File: src/rtl/rs_pkg.sv
`default_nettype none
// ============================================================================
// Package     : rs_pkg
// Description : Shared helpers and types for the relay-station link (head/tail).
// Revision    : 1.0 - initial release
// ============================================================================
package rs_pkg;

   // Ceiling log2; returns at least 1 so a width derived from it is never zero.
   function automatic int rs_clog2(input int value);
      int result;
      result = 0;
      while ((1 << result) < value) begin
         result = result + 1;
      end
      if (result == 0) begin
         result = 1;
      end
      return result;
   endfunction

   // Words still in flight after full_n falls: forward stages, reverse stages, plus the credit register.
   function automatic int rs_grace(input int body_level);
      return 2 * body_level + 1;
   endfunction

   typedef struct packed {
      logic valid;
      logic credit;
   } rs_link_t;

endpackage
`default_nettype wire

File: src/rtl/rs_tail_fifo_mem.sv
`default_nettype none
// ============================================================================
// Module      : rs_tail_fifo_mem
// Description : Show-ahead buffer for the relay-station tail; register array,
//               wrap-compare pointers, occupancy count, registered head word.
// Revision    : 1.0 - initial release
// ============================================================================
module rs_tail_fifo_mem
   import rs_pkg::*;
#(
   parameter int DATA_WIDTH = 32,
   parameter int DEPTH      = 8,
   parameter int CW         = rs_clog2(DEPTH + 1)
) (
   input  logic                  clk,
   input  logic                  rst_n,
   input  logic                  wr_en,
   input  logic [DATA_WIDTH-1:0] wr_data,
   input  logic                  rd_en,
   output logic [DATA_WIDTH-1:0] dout,
   output logic                  empty_n,
`ifdef RS_TAIL_OVF_CHECK_EN
   output logic                  wr_drop,
`endif
   output logic [CW-1:0]         count_next
);

   localparam int PW = rs_clog2(DEPTH);
   localparam logic [CW-1:0] c_depth    = CW'(DEPTH);
   localparam logic [CW-1:0] c_one      = CW'(1);
   localparam logic [PW-1:0] c_last_ptr = PW'(DEPTH - 1);

   logic [DATA_WIDTH-1:0] r_mem [DEPTH];
   logic [PW-1:0]         r_wr_ptr;
   logic [PW-1:0]         r_rd_ptr;
   logic [CW-1:0]         r_count;
   logic [DATA_WIDTH-1:0] r_dout;
   logic                  r_empty_n;

   logic                  w_pop;
   logic                  w_push;
   logic [PW-1:0]         w_wr_next;
   logic [PW-1:0]         w_rd_next;
   logic [CW-1:0]         w_count_next;
   logic [DATA_WIDTH-1:0] w_head_next;

   function automatic logic [PW-1:0] ptr_inc(input logic [PW-1:0] p);
      return (p == c_last_ptr) ? '0 : p + 1'b1;
   endfunction

   assign w_pop     = rd_en & (r_count != '0);
   assign w_push    = wr_en & ((r_count != c_depth) | w_pop);
   assign w_wr_next = ptr_inc(r_wr_ptr);
   assign w_rd_next = ptr_inc(r_rd_ptr);

   always_comb begin
      w_count_next = r_count;
      case ({w_push, w_pop})
         2'b10:   w_count_next = r_count + c_one;
         2'b01:   w_count_next = r_count - c_one;
         default: w_count_next = r_count;
      endcase
   end

   // Head word for next cycle: an arriving word only becomes head when the queue drains to it.
   always_comb begin
      w_head_next = r_dout;
      if (w_push && ((r_count == '0) || (w_pop && (r_count == c_one)))) begin
         w_head_next = wr_data;
      end else if (w_pop && (r_count > c_one)) begin
         w_head_next = r_mem[w_rd_next];
      end
   end

   always_ff @(posedge clk) begin
      if (w_push) begin
         r_mem[r_wr_ptr] <= wr_data;
      end
   end

   always_ff @(posedge clk or negedge rst_n) begin
      if (!rst_n) begin
         r_wr_ptr  <= '0;
         r_rd_ptr  <= '0;
         r_count   <= '0;
         r_dout    <= '0;
         r_empty_n <= 1'b0;
      end else begin
         if (w_push) begin
            r_wr_ptr <= w_wr_next;
         end
         if (w_pop) begin
            r_rd_ptr <= w_rd_next;
         end
         r_count   <= w_count_next;
         r_dout    <= w_head_next;
         r_empty_n <= (w_count_next != '0);
      end
   end

   assign dout       = r_dout;
   assign empty_n    = r_empty_n;
   assign count_next = w_count_next;
`ifdef RS_TAIL_OVF_CHECK_EN
   assign wr_drop    = wr_en & ~w_push;
`endif

endmodule
`default_nettype wire

File: src/rtl/rs_pipeline_tail_rx.sv
`default_nettype none
// ============================================================================
// Module      : rs_pipeline_tail_rx
// Description : Tail of a pipelined relay-station link; absorbs in-flight words,
//               returns a registered full_n credit. Optional overflow flag via
//               macro RS_TAIL_OVF_CHECK_EN.
// Revision    : 1.0 - initial release
// ============================================================================
module rs_pipeline_tail_rx
   import rs_pkg::*;
#(
   parameter int DATA_WIDTH = 32,
   parameter int BODY_LEVEL = 2,
   parameter int DEPTH      = 8
) (
   input  logic                  clk,
   input  logic                  rst_n,
   input  logic                  in_valid,
   input  logic [DATA_WIDTH-1:0] in_data,
   output logic                  full_n,
   output logic [DATA_WIDTH-1:0] if_dout,
   output logic                  if_empty_n,
   input  logic                  if_read,
   output logic                  ovf_err
);

   localparam int GRACE = rs_grace(BODY_LEVEL);
   localparam int CW    = rs_clog2(DEPTH + 1);
   localparam logic [CW-1:0] c_credit_thresh = CW'(DEPTH - GRACE - 1);

   generate
      if (DEPTH < GRACE + 1) begin : g_bad_depth
         $error("rs_pipeline_tail_rx: DEPTH must be at least 2*BODY_LEVEL+2");
      end
   endgenerate

   logic [CW-1:0] w_count_next;
   logic          r_full_n;
`ifdef RS_TAIL_OVF_CHECK_EN
   logic          w_drop;
   logic          r_ovf_err;
`endif

   rs_tail_fifo_mem #(
      .DATA_WIDTH (DATA_WIDTH),
      .DEPTH      (DEPTH),
      .CW         (CW)
   ) u_fifo (
      .clk        (clk),
      .rst_n      (rst_n),
      .wr_en      (in_valid),
      .wr_data    (in_data),
      .rd_en      (if_read),
      .dout       (if_dout),
      .empty_n    (if_empty_n),
`ifdef RS_TAIL_OVF_CHECK_EN
      .wr_drop    (w_drop),
`endif
      .count_next (w_count_next)
   );

   // Credit leaves room for every word that can still be in flight once it falls.
   always_ff @(posedge clk or negedge rst_n) begin
      if (!rst_n) begin
         r_full_n <= 1'b0;
      end else begin
         r_full_n <= (w_count_next <= c_credit_thresh);
      end
   end

   assign full_n = r_full_n;

`ifdef RS_TAIL_OVF_CHECK_EN
   always_ff @(posedge clk or negedge rst_n) begin
      if (!rst_n) begin
         r_ovf_err <= 1'b0;
      end else if (w_drop) begin
         r_ovf_err <= 1'b1;
      end
   end

   assign ovf_err = r_ovf_err;

`ifndef SYNTHESIS
   always @(posedge clk) begin
      if (rst_n) begin
         assert (!w_drop)
            else $warning("rs_pipeline_tail_rx: write dropped on full buffer");
      end
   end
`endif
`else
   assign ovf_err = 1'b0;
`endif

endmodule
`default_nettype wire

File: config.mk
export PLATFORM = asap7
export DESIGN_NAME = rs_pipeline_tail_rx
export DESIGN_NICKNAME = d
export VERILOG_FILES = /design/src/rtl/rs_pkg.sv /design/src/rtl/rs_tail_fifo_mem.sv /design/src/rtl/rs_pipeline_tail_rx.sv
export SDC_FILE = /design/constraint.sdc
export NUM_CORES = 1
export LEC_CHECK = 0
export BUFFER_PORTS_ARGS = -buffer_cell BUFx4_ASAP7_75t_R
export CORE_MARGIN = 1
export CORE_UTILIZATION = 35
export CORNER = TC
export CTS_CLUSTER_SIZE = 20
export DETAILED_ROUTE_END_ITERATION = 10
export GPL_ROUTABILITY_DRIVEN = 0
export GPL_TIMING_DRIVEN = 0
export PLACE_DENSITY_LB_ADDON = 0.05
export SYNTH_ARGS = -nofsm -noshare
export SYNTH_HDL_FRONTEND = slang
export SYNTH_SLANG_ARGS = --single-unit
File: constraint.sdc
# times in ps, capacitances in fF
create_clock -name clk -period 280 [get_ports clk]
set_input_delay 28 -clock clk [delete_from_list [all_inputs] [get_ports clk]]
set_output_delay 28 -clock clk [all_outputs]
set_load 5 [all_outputs]
After elaboration in Yosys (flattened, before gate mapping)
Memories as Yosys holds them, arrays and structs flattened.
Cells that the tools add are included.

word-level totals
  memories kept = 1
  register bits = 44
  bits of input ports = 36
  RAM bits = 256

cells by class
  eq/ne operators = 6
  magnitude comparators = 2
  multiplexer cells = 7
  bitwise gates (word level) = 3
  reductions and logical operators = 8
  $add $sub $neg = 4

memory list
  name          words  bits a word  read ports  clocked after memory_dff  write ports  line                    source
  u_fifo.r_mem  8      32           1           0                         1            rs_tail_fifo_mem.sv:33  logic [DATA_WIDTH-1:0] r_mem [DEPTH];

operator list
  kind                                                           count
  two-way mux 32 bit                                             2
  case mux 4 bit (2 select lines)                                1
  nonzero test 4 bit                                             2
  adder 3 x 1 -> 3 bit, second input constant                    2
  equality test 3 bit, second input constant                     2
  two-way mux 3 bit                                              2
  adder 4 x 1 -> 4 bit, second input constant                    1
  equality test 4 x 1 -> 1 bit, second input constant            1
  greater-than comparator 4 x 1 -> 1 bit, second input constant  1
  <= comparator 4 x 2 -> 1 bit, second input constant            1
  logical NOT 4 bit                                              1
  inequality test 4 bit, second input constant                   1
  subtractor 4 x 1 -> 4 bit, second input constant               1
  logical AND 1 bit                                              3
  bitwise AND 1 bit                                              2
  equality test 2 x 1 -> 1 bit, second input constant            1
  equality test 2 bit, second input constant                     1
  two-way mux 1 bit                                              2
  nonzero test 2 bit                                             1
  logical OR 1 bit                                               1
  OR 1 bit                                                       1

Depth between registers and ports, before layout
Gate-level depths: netlist of run 1.

  depth in word-level cells = 7
  gate-level depth with buffers = 8
  mapped depth without buffers = 5

Hierarchy
From an unflattened synthesis of run 1, not the netlist that was laid out.

second synthesis, totals
  cells, all modules = 1,477
  area, all modules = 204.514 µm²

modules (own cells, without submodules)
  module               times used  cells an instance  area each (µm²)
  rs_tail_fifo_mem     1           1,471              203.756
  rs_pipeline_tail_rx  1           6                  0.758

Worst setup path before layout of run 1
No wires, ideal clock.

  path type = reg2reg
  from = reg u_fifo.r_count[0]
  to = mem u_fifo.r_mem[5][22]
  setup time = 18.0 ps
  arrival time = 272.9 ps
  path slack = -10.9 ps
  stages on the path, launching flop included = 9
  buffers on the path = 3
  path through = DFFASRHQNx1 BUFx3 AND3x1 AO31x2 OR4x1 BUFx3 BUFx6f NAND2x1 OA21x2

on the way
  word-level cells in the longest chain between the ends = 6

ends and longest elaborated chain
  element                                    line                    source
  start, declared                            rs_tail_fifo_mem.sv:36  logic [CW-1:0] r_count;
  start signal, assigned                     rs_tail_fifo_mem.sv:95  r_count <= w_count_next;
  nonzero test 4 bit                         rs_tail_fifo_mem.sv:51  assign w_pop = rd_en & (r_count != '0);
  bitwise AND 1 bit                          rs_tail_fifo_mem.sv:51
  OR 1 bit *                                 rs_tail_fifo_mem.sv:52  assign w_push = wr_en & ((r_count != c_depth) | w_pop);
  bitwise AND 1 bit *                        rs_tail_fifo_mem.sv:52
  two-way mux 1 bit *                        rs_tail_fifo_mem.sv:76  if (w_push) begin
  two-way mux 1 bit (not written as such) *  rs_tail_fifo_mem.sv:77  r_mem[r_wr_ptr] <= wr_data;
  end, declared                              rs_tail_fifo_mem.sv:33

Mark *: on every way between the ends. The rest lies on a longest branch, timed or not.

Worst setup path after layout of run 1
  from = reg u_fifo.r_count[1]
  to = mem u_fifo.r_mem[1][13]

The elaborated chain is that of the path after synthesis.

==> results.toml, run 1 <==
[outcome]
status = "finished, violations left"
violations = "negative setup slack"

[grt]
grt_max_degree = 45
grt_util_all_layers_pct = 11.2
grt_pass1_wl_um = 8750
overflow = 0
grt_pass1_vias = 12700

[worst_setup_path]
critical_path.max_fanout = 10
end_kind = "flip-flop"
r2r_cells = 9
crit_type = "reg2reg"
start_kind = "flip-flop"
reg2reg_to = "u_fifo.r_mem[1][13]"
critical_path_required_ps = 359
path_cells = "BUFx3 > NAND3x1 > OA31x2 > BUFx6f > AND4x1 > BUFx6f > BUFx12f > NOR2x1 > AO21x1"
cpMaxStageDelayCell = "DFFASRHQNx1"
r2r_setup_slack_ps = -25
rr_startpoint = "u_fifo.r_count[1]"
arrival_ps = 384
max_stage_delay_ps = 66
cpMostUsedCell = "BUFx6f"

[final_layout]
area_delta_synth_final_pct = 23.5
num_antenna_cells = 0
drive_gt1_share_pct = 46.2
fin_nets = 1677

[route]
drt_wl_total_um = 6360
drc_errors = 0
viasPerCell = 7.92
dr.pass1.iters = 4
vias = 14500
routedWlPerCell_um = 3.48
ant_nets = 0
drt_iter0_markers = 261

[synth]
ys.flop_type = "DFFHQNx1"
avgSynthCellArea_um2 = 0.143
async_flop_share_pct = 14.7
synthTopCellsByArea = "DFFHQNx1 (38%), OA21x2 (10%), DFFASRHQNx1 (8.5%)"
yosysTopAreaCell = "DFFHQNx1"
netlist.area_leader.share_pct = 38.0
synthesis.area_um2 = 197
yosysUniqueCellTypes = 37
seq_area_frac_synth_pct = 46.4
ys_ff_latch = 300
yosys_warnings = 1
synthCells = 1375

[sta]
fin_ws_ps = -25.4
fin_skew_ps = 8.50
rsz0062_at_grt = "yes"
finalHoldViolCount = 0
maxSlewHeadroom_pct = 68.0
slew_violations = 0
finalSetupTns_ps = -2995
setup_viol_count_final = 236
worst_pin_slew_ps = 102
hold_ws_ps = 3.44
period_needed_ps = 305
finalCritPeriodShare_pct = 109
fmax_mhz = 3270

[floorplan]
die_w_um = 25.7
core_um2 = 556
die_area_um2 = 661
fp-row-count = 87
start_util_pct = 35.4
fp.dieH_um = 25.7
ios = 71

[hold_path]
min_path_cells = 4
hold_path.class = "in2reg"
hold_path_end = "u_fifo.dout[10]"
hp-start = "in_data[10]"

[clock_tree]
root_buffer = "BUFx8"
tritoncts = "done"
clk_latency_ps = 89
cts_buffer_depth = 3
cts_inserted_buffers = 19
cts.clk_slew.worst_paths_ps = 17
htree_levels = 1
cts.sinks = 300

[flow_run]
drv_cap = 0

[pwr]
p_per_area_mw_per_mm2 = 32600
vdd_ir_drop_max_v = 0.00887
p_leak_nw = 223

[placed_design]
numPortBuffers = 45
hpwl_um = 3940
[per-layer routing]
metal / up-vias / wire length, um / global-route usage [%] / share of wire (%)
M7: - / 0 / 0 / 0
M4: 79 / 356 / 1.74 / 5.6
M6: 0 / 0 / 0 / 0
M5: 0 / 106 / 1.37 / 1.7
M3: 654 / 3130 / 23.2 / 49
M2: 8513 / 2770 / 27.6 / 44
M1: 5222 / - / - / -
[through the flow]
step	instance area [um^2]	total power, mW	instances	utilization [%]	setup slack, ps
floorplan	201	5.74	1418	-	-5.44
detailed placement	211	6.43	1637	37.9	-56.2
global placement	211	6.42	1637	37.9	-57.2
finish	243	7.92	1827	43.7	-25.4
global route	243	8.15	1827	43.7	-32.2
CTS	238	7.77	1814	42.9	-23.7
[layout make-up]
cell class / instances / area [um^2]
Sequential cell: 300 / 91.3
Clock buffer: 32 / 7.26
Clock inverter: 1 / 0.0437
Tie cell: 45 / 1.97
Inverter: 57 / 2.54
Fill cell: 2763 / 313
Timing Repair Buffer: 205 / 21.2
Tap cell: 174 / 5.07
Buffer: 136 / 18.6
Multi-Input combinational cell: 877 / 94.9
[synthesized netlist by cell type (22+ instances only)]
master / instances
BUFx6f: 22
OA22x2: 36
OR3x1: 36
NOR2x1: 82
BUFx2: 95
BUFx3: 22
AND2x2: 43
AO21x1: 143
INVx1: 57
OA21x2: 193
DFFHQNx1: 256
NAND2x1: 178
DFFASRHQNx1: 44
[how the worst max path moves through the flow]
stage                            start                  end  slack [ps]  depth (start not counted)
floorplan            u_fifo.r_count[0]  u_fifo.r_mem[7][22]          -5                          8
global placement    u_fifo.r_wr_ptr[0]   u_fifo.r_mem[0][5]         -57                          7
detailed placement  u_fifo.r_wr_ptr[0]   u_fifo.r_mem[0][5]         -56                          7
CTS                  u_fifo.r_count[1]   u_fifo.r_mem[1][9]         -24                          9
global route         u_fifo.r_count[1]  u_fifo.r_mem[5][20]         -32                          8
finish               u_fifo.r_count[1]  u_fifo.r_mem[1][13]         -25                          9
[timing repair]
item / 4_1_cts / 5_1_grt
hold buffers: 82 / 0
endpoints found under the setup margin: 291 / 281
gates cloned: 18 / 6
pin swaps: 14 / 13
hold endpoints to repair: 333 / 0
setup buffers: 46 / 10
[critical path, delay by kind of cell, from the launching register on]
kind            cells  cell delay (ps)
flops               1               66
compound gates      2               58
simple gates        3               64
buf+inv             4               98
[cells by family after synthesis]
kind of cell	synth area share, %
flops	46.4
compound gates	29.1
buf+inv	7.40
other cells	0.0445
xor+xnor	0.326
simple gates	16.7
[power breakdown]
part	switching (mW)	leakage, nW	internal (mW)
clock network	0.459	11.0	0.529
logic	1.89	146	2.20
registers	0.438	66.1	2.40
[state kept, by name, summed over array words and instances, names as in the netlist]
| name | cells |
|---|---|
| full_n | 1 |
| u_fifo.dout | 32 |
| u_fifo.r_wr_ptr | 3 |
| u_fifo.empty_n | 1 |
| u_fifo.r_count | 4 |
| u_fifo.r_rd_ptr | 3 |
| u_fifo.r_mem | 256 |
[cell usage in the layout, fill, tap and decap left out, types with 9 or more instances in the layout]
cell type | synthesis | final
OA211x2 | 20 | 20
BUFx4 | 0 | 45
AO221x1 | 21 | 21
OAI21x1 | 9 | 9
DFFASRHQNx1 | 44 | 44
OA222x2 | 13 | 13
BUFx2 | 95 | 130
AND2x2 | 43 | 41
BUFx3 | 22 | 52
INVx1 | 57 | 56
BUFx16f | 0 | 16
BUFx6f | 22 | 66
DFFHQNx1 | 256 | 256
BUFx12f | 0 | 39
NOR2x2 | 0 | 26
OR3x1 | 36 | 36
AND3x1 | 14 | 13
AO21x1 | 143 | 143
NOR2x1 | 82 | 56
OAI22x1 | 20 | 20
TIEHIx1 | 1 | 44
OA21x2 | 193 | 193
AOI221x1 | 19 | 19
NAND2x2 | 2 | 36
BUFx4f | 0 | 17
NAND2x1 | 178 | 144
OA22x2 | 36 | 36
Note: power is estimated with default switching activity, not from simulation.
==> run 2, diff against run 1 <==
--- a/config.mk
+++ b/config.mk
@@ -13,6 +13,7 @@
 export DETAILED_ROUTE_END_ITERATION = 10
 export GPL_ROUTABILITY_DRIVEN = 0
 export GPL_TIMING_DRIVEN = 0
+export HOLD_SLACK_MARGIN = 5.0
 export PLACE_DENSITY_LB_ADDON = 0.05
 export SYNTH_ARGS = -nofsm -noshare
 export SYNTH_HDL_FRONTEND = slang
==> constraint.sdc (replaced) <==
# times in ps, capacitances in fF
create_clock -name clk -period 280 [get_ports clk]
set_input_delay 28 -clock clk [delete_from_list [all_inputs] [get_ports clk]]
set_output_delay 28 -clock clk [all_outputs]
set_load 2 [all_outputs]
==> run 2 against run 1 <==
Compared with the run above:
- the flow still finishes with violations (negative setup slack)
- critical path depth down 1
- combinational power down 2%
- utilization about the same
- design area about the same
- clock skew up 0.21 ps
- hold slack better by 6.1 ps
- maximum frequency about the same
- largest cell class unchanged
- largest power group unchanged
==> results.toml, run 2 (same netlist as run 1, synthesis figures left out) <==
[final_layout]
drive_gt1_share_pct = 46.1
layout_common_cells = "DFFHQNx1 (256), OA21x2 (193), NAND2x1 (144)"
regMostFlops = "u_fifo.r_mem"
area_delta_synth_final_pct = 23.5
fin_nets = 1676
num_antenna_cells = 0
final_common_cell = "DFFHQNx1"
largest_reg_flops = 256

[sta]
finalHoldViolCount = 0
period_needed_ps = 306
worst_pin_slew_ps = 100
slew_violations = 0
finalCritPeriodShare_pct = 109
rsz0062_at_grt = "yes"
fin_ws_ps = -25.6
finalSetupTns_ps = -2979
setup_viol_count_final = 232
fin_skew_ps = 8.71
hold_ws_ps = 9.58
fmax_mhz = 3270
maxSlewHeadroom_pct = 68.8

[worst_setup_path]
crit_type = "reg2reg"
critical_path.max_fanout = 10
end_kind = "flip-flop"
critical_path_required_ps = 352
path_cells = "BUFx6f > AND3x1 > AO31x2 > OR4x1 > BUFx6f > BUFx12f > NAND2x1 > OA21x2"
arrival_ps = 377
start_kind = "flip-flop"
cpMaxStageDelayCell = "DFFASRHQNx1"
r2r_cells = 8
max_stage_delay_ps = 60
cpMostUsedCell = "BUFx6f"

[hold_path]
hold_path.class = "in2reg"
min_path_cells = 5

[clock_tree]
cts.clk_slew.worst_paths_ps = 15
htree_levels = 1
cts_inserted_buffers = 19
root_buffer = "BUFx8"
cts.sinks = 300
clk_latency_ps = 89
tritoncts = "done"
cts_buffer_depth = 3

[outcome]
violations = "negative setup slack"
status = "finished, violations left"

[floorplan]
ios = 71
die_area_um2 = 661
die_w_um = 25.7
core_um2 = 556
fp.dieH_um = 25.7
fp-row-count = 87
start_util_pct = 35.4

[grt]
grt_util_all_layers_pct = 11.1
grt_pass1_wl_um = 8720
grt_max_degree = 45
grt_pass1_vias = 12700
overflow = 0

[pwr]
p_leak_nw = 223
vdd_ir_drop_max_v = 0.00885
p_per_area_mw_per_mm2 = 32200

[route]
routedWlPerCell_um = 3.46
drt_iter0_markers = 235
ant_nets = 0
dr.pass1.iters = 4
drc_errors = 0
drt_wl_total_um = 6330
viasPerCell = 7.92
vias = 14500

[flow_run]
drv_cap = 0

[placed_design]
numPortBuffers = 45
hpwl_um = 3940
[run 2: worst paths after layout]
kind                                     from                  end  slack, ps
min reg2reg                u_fifo.r_mem[0][4]   u_fifo.r_mem[0][4]         51
max reg2reg                 u_fifo.r_count[2]  u_fifo.r_mem[6][15]        -26
max in group asynchronous               rst_n      u_fifo.dout[26]        224
min in group asynchronous               rst_n      u_fifo.dout[18]         16
max                         u_fifo.r_count[2]  u_fifo.r_mem[6][15]        -26
min                               in_data[27]      u_fifo.dout[27]         10
[run 2: critical path: cells and delay by family (launching register included)]
kind	cells	cell delay [ps]
and+or+nand+nor	3	83
AOI/OAI and AO/OA	2	50
buffers and inverters	3	85
DFF	1	60
[run 2: final cells by class]
cell class,count,area (um^2)
Sequential cell,300,91.3
Buffer,136,18.6
Clock inverter,1,0.0437
Tie cell,45,1.97
Multi-Input combinational cell,877,94.9
Fill cell,2762,313
Timing Repair Buffer,204,21.2
Tap cell,174,5.07
Inverter,57,2.54
Clock buffer,32,7.26
[run 2: timing repair]
action,4_1_cts,5_1_grt
gates cloned,18,6
hold buffers,81,0
endpoints found under the setup margin,291,281
endpoints found under the hold margin,333,0
setup buffers,46,10
pin swaps,14,13
[run 2: through the flow]
step | util (%) | setup slack [ps] | power [mW] | instance area, um^2 | instances
global placement | 37.9 | -57.2 | 6.33 | 211 | 1637
CTS | 42.8 | -23.7 | 7.68 | 238 | 1813
floorplan | - | -5.44 | 5.65 | 201 | 1418
global route | 43.7 | -32.2 | 8.06 | 243 | 1826
finish | 43.7 | -25.6 | 7.83 | 243 | 1826
detailed placement | 37.9 | -56.2 | 6.34 | 211 | 1637
[run 2: per-layer routing]
metal	up-vias	GRT usage [%]	wire length, um
M1	5220	-	-
M2	8481	27.6	2740
M3	666	23.0	3100
M4	88	1.74	370
M5	2	1.42	113
M6	0	0	1
M7	-	0	0
[run 2: report_power, final]
part | total, mW | internal, mW | switching, mW | leakage [nW]
clock | 0.987 | 0.529 | 0.458 | 11.0
combinational | 4.00 | 2.20 | 1.80 | 146
sequential | 2.84 | 2.41 | 0.438 | 66.1
total | 7.83 | 5.13 | 2.70 | 223
==> run 3, diff against run 2 <==
--- a/config.mk
+++ b/config.mk
@@ -15,6 +15,7 @@
 export GPL_TIMING_DRIVEN = 0
 export HOLD_SLACK_MARGIN = 5.0
 export PLACE_DENSITY_LB_ADDON = 0.05
+export REMOVE_ABC_BUFFERS = 1
 export SYNTH_ARGS = -nofsm -noshare
 export SYNTH_HDL_FRONTEND = slang
 export SYNTH_SLANG_ARGS = --single-unit
==> run 3 against run 2 <==
Compared with the run above:
- the flow still finishes with violations (negative setup slack)
- hold slack improved by 4.4 ps
- critical path type unchanged
- die area unchanged
- worst setup slack worse by 10 ps
- largest power group unchanged
- power rose by 4.6%
- largest cell class unchanged
==> results.toml, run 3 (same netlist as run 1, synthesis figures left out) <==
[outcome]
status = "finished, violations left"
violations = "negative setup slack"

[route]
ant_nets = 0
drt_iter0_markers = 258
dr.pass1.iters = 6
drc_errors = 0
viasPerCell = 7.78
drt_wl_total_um = 5790
routedWlPerCell_um = 3.15
vias = 14300

[sta]
fin_skew_ps = 8.56
setup_viol_count_final = 278
hold_ws_ps = 14.0
fmax_mhz = 3170
slew_violations = 0
finalCritPeriodShare_pct = 113
period_needed_ps = 316
rsz0062_at_grt = "yes"
worst_pin_slew_ps = 246
maxSlewHeadroom_pct = 23.2
finalHoldViolCount = 0
fin_ws_ps = -35.5

[floorplan]
start_util_pct = 35.4
fp.dieH_um = 25.7
die_area_um2 = 661
die_w_um = 25.7
ios = 71
fp-row-count = 87
core_um2 = 556

[clock_tree]
htree_levels = 1
clk_latency_ps = 88
cts.clk_slew.worst_paths_ps = 18
cts_inserted_buffers = 19
root_buffer = "BUFx8"
cts_buffer_depth = 3
cts.sinks = 300
tritoncts = "done"

[final_layout]
final_common_cell = "DFFHQNx1"
stdcell_area_um2 = 258
regMostFlops = "u_fifo.r_mem"
num_antenna_cells = 0
multi_input_area_um2 = 104
seq_area_um2 = 91.3
fillers = 2747
drive_gt1_share_pct = 54.7
area_delta_synth_final_pct = 31.2
largest_reg_flops = 256
fin_nets = 1689
layout_common_cells = "DFFHQNx1 (256), OA21x2 (193), AO21x1 (143)"

[worst_setup_path]
critical_path.max_fanout = 8
crit_type = "reg2reg"
cpMaxStageDelayCell = "DFFASRHQNx1"
start_kind = "flip-flop"
end_kind = "flip-flop"
arrival_ps = 386
path_cells = "BUFx6f > BUFx12f > BUFx12f > INVx8 > BUFx12f > NAND2x2 > BUFx6f > BUFx12f > BUFx12f > OA22x2 > OA211x2 > OAI21x1"
crit_buf_inv = 8
max_stage_delay_ps = 65
critical_path_required_ps = 350
cpMostUsedCell = "BUFx12f"
cp_top_family = "buffers and inverters"

[pwr]
vdd_ir_drop_max_v = 0.00749
p_leak_nw = 246
p_per_area_mw_per_mm2 = 31800

[placed_design]
numPortBuffers = 69
placed_cell_area_um2 = 209
hpwl_um = 2940

[grt]
grt_pass1_wl_um = 8140
grt_max_degree = 45
grt_pass1_vias = 12800
overflow = 0
grt_util_all_layers_pct = 10.1

[flow_run]
drv_cap = 0

[hold_path]
hold_path.class = "in2reg"
-- run 3: worst paths after layout --
check / start / to / slack (ps) / depth (start not counted)
min in group asynchronous: rst_n / u_fifo.dout[25] / 20 / 3
worst max register to register: u_fifo.r_rd_ptr[1] / u_fifo.dout[25] / -36 / 12
worst min-delay path: in_data[25] / u_fifo.dout[25] / 14 / 5
max in group asynchronous: rst_n / u_fifo.dout[17] / 199 / 3
worst max-delay path: u_fifo.r_rd_ptr[1] / u_fifo.dout[25] / -36 / 12
worst min register to register: u_fifo.r_mem[0][0] / u_fifo.r_mem[0][0] / 51 / 1
-- run 3: per-stage QoR --
step | power [mW] | setup TNS, ps | setup WS (ps) | util [%] | cells
finish | 8.19 | -4882 | -35.5 | 46.4 | 1839
detailed placement | 6.19 | -28612 | -242 | 37.6 | 1576
floorplan | 5.41 | -53883 | -426 | - | 1279
CTS | 8.05 | -3774 | -36.2 | 45.4 | 1812
global route | 8.44 | -7022 | -44.1 | 46.4 | 1839
global placement | 5.89 | -92853 | -856 | 35.8 | 1522
-- run 3: final cells by class --
cell class,count,share of cell area [%]
multi-input combinational,888,40.4
sequential,300,35.4
timing repair buffer,342,17.6
clock buffer,32,2.73
tap,174,1.97
inverter,57,1.13
tie,45,0.763
clock inverter,1,0.0283
-- run 3: repair_timing --
item,CTS,global route
cloned,35,7
endpoints found under the hold margin,335,0
endpoints found under the setup margin,291,285
hold buffers,80,0
setup buffers,90,21
pin swaps,34,22
resized for setup,319,60
-- run 3: per-layer routing --
layer | part of all wire [%] | global-route usage (%) | wire, um
M2 | 43 | 24.5 | 2470
M3 | 51 | 21.6 | 2930
M4 | 5.0 | 1.41 | 287
M5 | 1.8 | 1.21 | 103
M6 | 0 | 0 | 0
M7 | 0 | 0 | 0
-- run 3: worst min-delay path, cell delays in order --
cell and delay (ps):
BUFx2 15, BUFx4 24, BUFx2 27, AOI22x1 15, OAI21x1 8
-- run 3: power breakdown --
group | switching, mW | internal, mW | total, mW | leakage [nW]
registers | 0.537 | 2.41 | 2.94 | 66.1
clock network | 0.456 | 0.512 | 0.969 | 10.6
logic | 1.82 | 2.46 | 4.28 | 169
total | 2.81 | 5.38 | 8.19 | 246
